### src/rtl/requant_pipe_pkg.sv
// Shared types and clamp-bound helpers for the requantization pipeline.
package requant_pipe_pkg;

    localparam int unsigned DEF_OUT_W   = 8;
    localparam int unsigned DEF_MULT_W  = 16;
    localparam int unsigned DEF_SHIFT_W = 6;

    typedef struct packed {
        logic signed [DEF_MULT_W-1:0] mult;
        logic [DEF_SHIFT_W-1:0]       shift;
        logic signed [DEF_OUT_W:0]    zp;
    } qparam_t;

    function automatic int qmax_s(input int unsigned out_w, input logic uns);
        return uns ? (1 << out_w) - 1 : (1 << (out_w - 1)) - 1;
    endfunction

    function automatic int qmin_s(input int unsigned out_w, input logic uns);
        return uns ? 0 : -(1 << (out_w - 1));
    endfunction

endpackage

### src/rtl/requant_pipe_table.sv
// Per-channel {mult, shift, zp} register file: one write port, async read, resets to identity.
module quant_param_table
    import requant_pipe_pkg::*;
#(
    parameter int unsigned NUM_CH  = 16,
    parameter int unsigned MULT_W  = DEF_MULT_W,
    parameter int unsigned SHIFT_W = DEF_SHIFT_W,
    parameter int unsigned ZP_W    = DEF_OUT_W + 1
)(
    input  logic                      clk,
    input  logic                      rst_n,
    input  logic                      wr_en,
    input  logic [$clog2(NUM_CH)-1:0] wr_idx,
    input  logic signed [MULT_W-1:0]  wr_mult,
    input  logic [SHIFT_W-1:0]        wr_shift,
    input  logic signed [ZP_W-1:0]    wr_zp,
    input  logic [$clog2(NUM_CH)-1:0] rd_idx,
    output logic signed [MULT_W-1:0]  rd_mult,
    output logic [SHIFT_W-1:0]        rd_shift,
    output logic signed [ZP_W-1:0]    rd_zp
);

    logic signed [MULT_W-1:0] mult_q  [NUM_CH];
    logic [SHIFT_W-1:0]       shift_q [NUM_CH];
    logic signed [ZP_W-1:0]   zp_q    [NUM_CH];

    always_ff @(posedge clk or negedge rst_n) begin
        if (!rst_n) begin
            mult_q  <= '{default: MULT_W'(1)};
            shift_q <= '{default: '0};
            zp_q    <= '{default: '0};
        end else if (wr_en) begin
            mult_q[wr_idx]  <= wr_mult;
            shift_q[wr_idx] <= wr_shift;
            zp_q[wr_idx]    <= wr_zp;
        end
    end

    assign rd_mult  = mult_q[rd_idx];
    assign rd_shift = shift_q[rd_idx];
    assign rd_zp    = zp_q[rd_idx];

endmodule

### src/rtl/requant_pipe.sv
// Requantization pipe: multiply, rounding right shift, zero-point add, clamp, with stall-capable handshake.
module requant_pipe
    import requant_pipe_pkg::*;
#(
    parameter int unsigned IN_W     = 32,
    parameter int unsigned OUT_W    = DEF_OUT_W,
    parameter int unsigned MULT_W   = DEF_MULT_W,
    parameter int unsigned SHIFT_W  = DEF_SHIFT_W,
    parameter int unsigned NUM_CH   = 16,
    parameter int unsigned SATCNT_W = 16
)(
    input  logic                      clk,
    input  logic                      rst_n,
    input  logic                      cfg_we,
    input  logic [$clog2(NUM_CH)-1:0] cfg_ch,
    input  logic signed [MULT_W-1:0]  cfg_mult,
    input  logic [SHIFT_W-1:0]        cfg_shift,
    input  logic signed [OUT_W:0]     cfg_zp,
    input  logic [$clog2(NUM_CH)-1:0] num_ch_m1,
    input  logic                      per_channel,
    input  logic                      auto_ch,
    input  logic                      out_unsigned,
    input  logic                      relu_en,
    input  logic                      in_valid,
    output logic                      in_ready,
    input  logic signed [IN_W-1:0]    in_data,
    input  logic [$clog2(NUM_CH)-1:0] in_ch,
    input  logic                      in_last,
    output logic                      out_valid,
    input  logic                      out_ready,
    output logic [OUT_W-1:0]          out_data,
    output logic                      out_last,
    output logic                      out_sat,
    output logic [SATCNT_W-1:0]       sat_count,
    input  logic                      sat_clr
);

    localparam int unsigned CH_W = $clog2(NUM_CH);
    localparam int unsigned P_W  = IN_W + MULT_W;
    localparam int unsigned V_W  = P_W + 1;

    logic [CH_W-1:0]          ch_cnt, rd_ch;
    logic signed [MULT_W-1:0] tbl_mult;
    logic [SHIFT_W-1:0]       tbl_shift;
    logic signed [OUT_W:0]    tbl_zp;
    logic                     accept, s2_adv, s3_adv;

    logic                     s1_valid, s1_uns, s1_relu, s1_last;
    logic signed [P_W-1:0]    s1_prod, prod_c;
    logic [SHIFT_W-1:0]       s1_shift;
    logic signed [OUT_W:0]    s1_zp;

    logic                     s2_valid, s2_uns, s2_relu, s2_last;
    logic signed [V_W-1:0]    s2_sh, rnd_c, sh_c;
    logic signed [OUT_W:0]    s2_zp;

    logic signed [V_W-1:0]    v_c, zp_ext, lo_c, hi_c, rmin_c, clamp_c;
    logic                     sat_c;

    assign s3_adv   = !out_valid || out_ready;
    assign s2_adv   = !s2_valid || s3_adv;
    assign in_ready = !s1_valid || s2_adv;
    assign accept   = in_valid && in_ready;
    assign rd_ch    = !per_channel ? '0 : (auto_ch ? ch_cnt : in_ch);

    quant_param_table #(
        .NUM_CH  (NUM_CH),
        .MULT_W  (MULT_W),
        .SHIFT_W (SHIFT_W),
        .ZP_W    (OUT_W + 1)
    ) u_table (
        .clk      (clk),
        .rst_n    (rst_n),
        .wr_en    (cfg_we),
        .wr_idx   (cfg_ch),
        .wr_mult  (cfg_mult),
        .wr_shift (cfg_shift),
        .wr_zp    (cfg_zp),
        .rd_idx   (rd_ch),
        .rd_mult  (tbl_mult),
        .rd_shift (tbl_shift),
        .rd_zp    (tbl_zp)
    );

    // in_last clears the counter even when it coincides with the wrap point
    always_ff @(posedge clk or negedge rst_n) begin
        if (!rst_n)
            ch_cnt <= '0;
        else if (accept) begin
            if (in_last || ch_cnt == num_ch_m1)
                ch_cnt <= '0;
            else
                ch_cnt <= ch_cnt + CH_W'(1);
        end
    end

    assign prod_c = P_W'(in_data) * P_W'(tbl_mult);

    always_ff @(posedge clk or negedge rst_n) begin
        if (!rst_n) begin
            s1_valid <= 1'b0;
            s1_prod  <= '0;
            s1_shift <= '0;
            s1_zp    <= '0;
            s1_uns   <= 1'b0;
            s1_relu  <= 1'b0;
            s1_last  <= 1'b0;
        end else if (in_ready) begin
            s1_valid <= accept;
            if (accept) begin
                s1_prod  <= prod_c;
                s1_shift <= tbl_shift;
                s1_zp    <= tbl_zp;
                s1_uns   <= out_unsigned;
                s1_relu  <= relu_en;
                s1_last  <= in_last;
            end
        end
    end

    // One extra bit of headroom keeps the rounding add from overflowing
    always_comb begin
        rnd_c = '0;
        sh_c  = V_W'(s1_prod);
        if (s1_shift != '0) begin
            rnd_c = V_W'(1) << (s1_shift - SHIFT_W'(1));
            sh_c  = (V_W'(s1_prod) + rnd_c) >>> s1_shift;
        end
    end

    always_ff @(posedge clk or negedge rst_n) begin
        if (!rst_n) begin
            s2_valid <= 1'b0;
            s2_sh    <= '0;
            s2_zp    <= '0;
            s2_uns   <= 1'b0;
            s2_relu  <= 1'b0;
            s2_last  <= 1'b0;
        end else if (s2_adv) begin
            s2_valid <= s1_valid;
            if (s1_valid) begin
                s2_sh   <= sh_c;
                s2_zp   <= s1_zp;
                s2_uns  <= s1_uns;
                s2_relu <= s1_relu;
                s2_last <= s1_last;
            end
        end
    end

    always_comb begin
        zp_ext  = V_W'(s2_zp);
        v_c     = s2_sh + zp_ext;
        hi_c    = V_W'(qmax_s(OUT_W, s2_uns));
        rmin_c  = V_W'(qmin_s(OUT_W, s2_uns));
        lo_c    = (s2_relu && zp_ext > rmin_c) ? zp_ext : rmin_c;
        sat_c   = (v_c < lo_c) || (v_c > hi_c);
        clamp_c = v_c;
        if (v_c < lo_c)
            clamp_c = lo_c;
        else if (v_c > hi_c)
            clamp_c = hi_c;
    end

    always_ff @(posedge clk or negedge rst_n) begin
        if (!rst_n) begin
            out_valid <= 1'b0;
            out_data  <= '0;
            out_last  <= 1'b0;
            out_sat   <= 1'b0;
        end else if (s3_adv) begin
            out_valid <= s2_valid;
            if (s2_valid) begin
                out_data <= clamp_c[OUT_W-1:0];
                out_last <= s2_last;
                out_sat  <= sat_c;
            end
        end
    end

    always_ff @(posedge clk or negedge rst_n) begin
        if (!rst_n)
            sat_count <= '0;
        else if (sat_clr)
            sat_count <= '0;
        else if (out_valid && out_ready && out_sat && sat_count != '1)
            sat_count <= sat_count + SATCNT_W'(1);
    end

endmodule

### config.mk
export PLATFORM = asap7
export DESIGN_NAME = requant_pipe
export DESIGN_NICKNAME = d
export VERILOG_FILES = /design/src/rtl/requant_pipe_pkg.sv /design/src/rtl/requant_pipe_table.sv /design/src/rtl/requant_pipe.sv
export SDC_FILE = /design/constraint.sdc
export NUM_CORES = 2
export LEC_CHECK = 0
export ABC_AREA = 1
export BUFFER_PORTS_ARGS = -buffer_cell BUFx2_ASAP7_75t_R
export CORE_MARGIN = 1
export CORE_UTILIZATION = 50
export CORNER = TC
export CTS_CLUSTER_DIAMETER = 8
export CTS_CLUSTER_SIZE = 16
export DETAILED_ROUTE_END_ITERATION = 10
export HOLD_SLACK_MARGIN = 6.0
export PLACE_DENSITY = 0.68
export SLEW_MARGIN = 20
export SYNTH_ARGS = -nofsm -noshare
export SYNTH_HDL_FRONTEND = slang
export SYNTH_SLANG_ARGS = --single-unit
export TNS_END_PERCENT = 1
### constraint.sdc
# times in ps, capacitances in fF
create_clock -name clk -period 3030 [get_ports clk]
set_input_delay 606 -clock clk [delete_from_list [all_inputs] [get_ports clk]]
set_output_delay 606 -clock clk [all_outputs]
set_load 2 [all_outputs]
==> flow_metrics.env <==
export IMPL_drc=0
export IMPL_cp_arrival_ps=2078
export IMPL_final_nets=8600
export IMPL_place_gp_congestion=0.599
export IMPL_die_area_um2=1990
export IMPL_start_util_pct=50.3
export IMPL_worstRegToRegCells=31
export IMPL_max_freq_mhz=500
export IMPL_required_ps=3110
export IMPL_vias=64500
export IMPL_drive_above_1_share_pct=14.6
export IMPL_first_pass_iters=4
export IMPL_holdCritStartpoint="s1_zp[5]"
export IMPL_yosys_top_cells_area="DFFASRHQNx1 (27%), AO21x1 (14%), NOR2x1 (12%)"
export IMPL_worst_path_max_fanout=81
export IMPL_fin_crit_sh_pct=65.9
export IMPL_rsz0062_at_grt="false"
export IMPL_first_global_vias=59600
export IMPL_cts_tree="done"
export IMPL_diodes=0
export IMPL_slew_viol_final=0
export IMPL_clock_latency_ps=121
export IMPL_ant_nets=0
export IMPL_clk_pin_slew_worst_paths_ps=14
export IMPL_avgRoutedWirePerCell_um=2.47
export IMPL_wl_m4_um=2400
export IMPL_synth_top_area_share_pct=27.4
export IMPL_slew_headroom_pct=23.0
export IMPL_min_to="s1_zp[5]"
export IMPL_finalSetupViolations=0
export IMPL_cts_sinks=655
export IMPL_ys_types=46
export IMPL_clock_path_buffers=3
export IMPL_fp_dieH_um=44.6
export IMPL_die_w_um=44.6
export IMPL_hp_class="flop to flop"
export IMPL_netlist_instances=7592
export IMPL_track_usage_pct=12.6
export IMPL_ys_warn_count=1
export IMPL_r2r_end="s1_prod[41]"
export IMPL_yosysSeqAreaShare_pct=27.4
export IMPL_wl_m2_um=7350
export IMPL_syn_to_final_growth_pct=5.79
export IMPL_cts_setup_buffers=0
export IMPL_fin_setup_tns_ps=0
export IMPL_n_fill_cell=9599
export IMPL_rows=157
export IMPL_ys_seq_elements=655
export IMPL_cpPeakStageDelay_ps=121
export IMPL_grt_max_degree=123
export IMPL_multiInputGateArea_um2=572
export IMPL_synth_area_um2=906
export IMPL_async_reset_ff_share_pct=100
export IMPL_worstMarginPinSlew_ps=246
export IMPL_htree_levels=2
export IMPL_viasPerCell=7.59
export IMPL_ff_latch_area_um2=248
export IMPL_final_setup_skew_ps=21.4
export IMPL_outcome="completed"
export IMPL_overflow=0
export IMPL_ios=114
export IMPL_port_buffers=113
export IMPL_hpwl_um=15100
export IMPL_wl_m3_um=10800
export IMPL_root_buffer="BUFx8"
export IMPL_cts_made_buffers=60
export IMPL_synth_top_area_cell="DFFASRHQNx1"
export IMPL_grt_pass1_wl_um=32600
export IMPL_max_cap_violations=0
export IMPL_core_um2=1800
export IMPL_finalHoldViolCount=0
export IMPL_reg2reg_setup_slack_ps=1454
export IMPL_totalWireLength_um=21000
export IMPL_drt_initial_drc_count=1557
export IMPL_r2r_start="ch_cnt[0]"
export IMPL_ctsResizeCount=0
export IMPL_cp_start_kind="input pin"
export IMPL_hold_depth=1
export IMPL_period_needed_ps=1998
export IMPL_criticalPathCategory="input pin to flop"
export IMPL_syn_avg_cell_area_um2=0.119
export IMPL_postCtsHoldBufs=0
export IMPL_synth_flop_cell="DFFASRHQNx1"
export IMPL_endpoint_kind="flop"
export IMPL_crit_slowest_cell="BUFx3"
[placed cells by master (no fill, tap or decap), drive strengths merged, types with 3 or more instances in the layout]
master     instances
AO21            1484
NOR2            1220
INV             1218
DFFASRHQN        655
TIEHI            655
FA               453
AND2             429
OAI21            374
AOI21            336
BUF              270
XOR2             265
NAND2            226
AND3             149
OA21              82
XNOR2             62
OR3               44
NOR3              43
NAND3             26
AO221             13
OR2               12
CKINVDC           11
AOI22             10
AND5              10
AO32               9
AOI211             9
MAJ                8
OR4                5
AOI221             5
AND4               4
OA211              3
[worst max-delay path, delay by kind of cell]
kind,cells,cell delay (ps)
AO/OA/AOI/OAI,9,214
buffers and inverters,9,446
AND/OR/NAND/NOR,6,316
XOR/XNOR,2,74
adder cells (fa/ha/maj),6,318
[cells in the mapped netlist, types with 44 or more instances]
| cell | instances |
|---|---|
| BUFx2 | 412 |
| AOI21x1 | 336 |
| OAI21x1 | 374 |
| NAND2x1 | 220 |
| NOR2x1 | 1215 |
| XNOR2x2 | 58 |
| DFFASRHQNx1 | 655 |
| INVx1 | 1193 |
| AO21x1 | 1484 |
| AND2x2 | 428 |
| AND3x1 | 149 |
| FAx1 | 453 |
| XOR2x2 | 265 |
| OR3x1 | 44 |
| OA21x2 | 82 |
[per-stage QoR]
step / std cells / setup WS [ps] / area [um^2] / util (%) / hold WS [ps]
global placement: 8379 / 953 / 928 / 51.5 / 57.5
finish: 8493 / 1032 / 959 / 53.2 / 56.9
detailed placement: 8379 / 937 / 928 / 51.5 / 57.6
CTS: 8480 / 1059 / 955 / 53.0 / 57.2
global route: 8493 / 993 / 959 / 53.2 / 60.1
floorplan: 8246 / 1322 / 935 / - / 54.5
[worst max path at each step]
| stage | from | endpoint | slack (ps) | cells after the start |
|---|---|---|---|---|
| finish | auto_ch | s1_prod[41] | 1032 | 32 |
| global route | auto_ch | s1_prod[44] | 993 | 32 |
| global placement | auto_ch | s1_prod[44] | 953 | 32 |
| detailed placement | auto_ch | s1_prod[33] | 937 | 32 |
| CTS | auto_ch | s1_prod[41] | 1059 | 32 |
| floorplan | in_ch[0] | s1_prod[47] | 1322 | 38 |
[flip-flops by register name, indices dropped and copies added (netlist names), 6 cells and up]
signal	count
u_table.mult_q	256
u_table.zp_q	144
u_table.shift_q	96
s1_prod	48
s2_sh	48
sat_count	16
s1_zp	9
s2_zp	9
out_data	8
s1_shift	6
[routing by layer]
metal / global-route usage, % / part of all wire, %
M5: 1.61 / 1.9
M4: 2.36 / 11
M6: 0 / 0.0095
M3: 26.8 / 52
M2: 30.3 / 35
M7: 0 / 0
[cell type report]
class	count	share of cell area (%)
clock buffers	71	2.11
flip-flops and latches	655	25.9
clock inverters	30	0.656
well taps	393	1.20
repair buffers	199	2.01
multi-input cells	5291	59.6
tie cells	655	2.99
inverters	1199	5.50
[kinds of logic after synthesis]
kind of cell    Yosys count  share of synthesized area [%]
compound gates         2333                           25.3
xor+xnor                327                           5.79
fa+ha+maj               461                           10.3
buf+inv                1645                           9.50
flops                   655                           27.4
other cells               1                        0.00483
simple gates           2170                           21.6
Power is left out: the tool's default activity adds up to more than one toggle a clock period on the data nets, which glitch-free logic cannot reach.
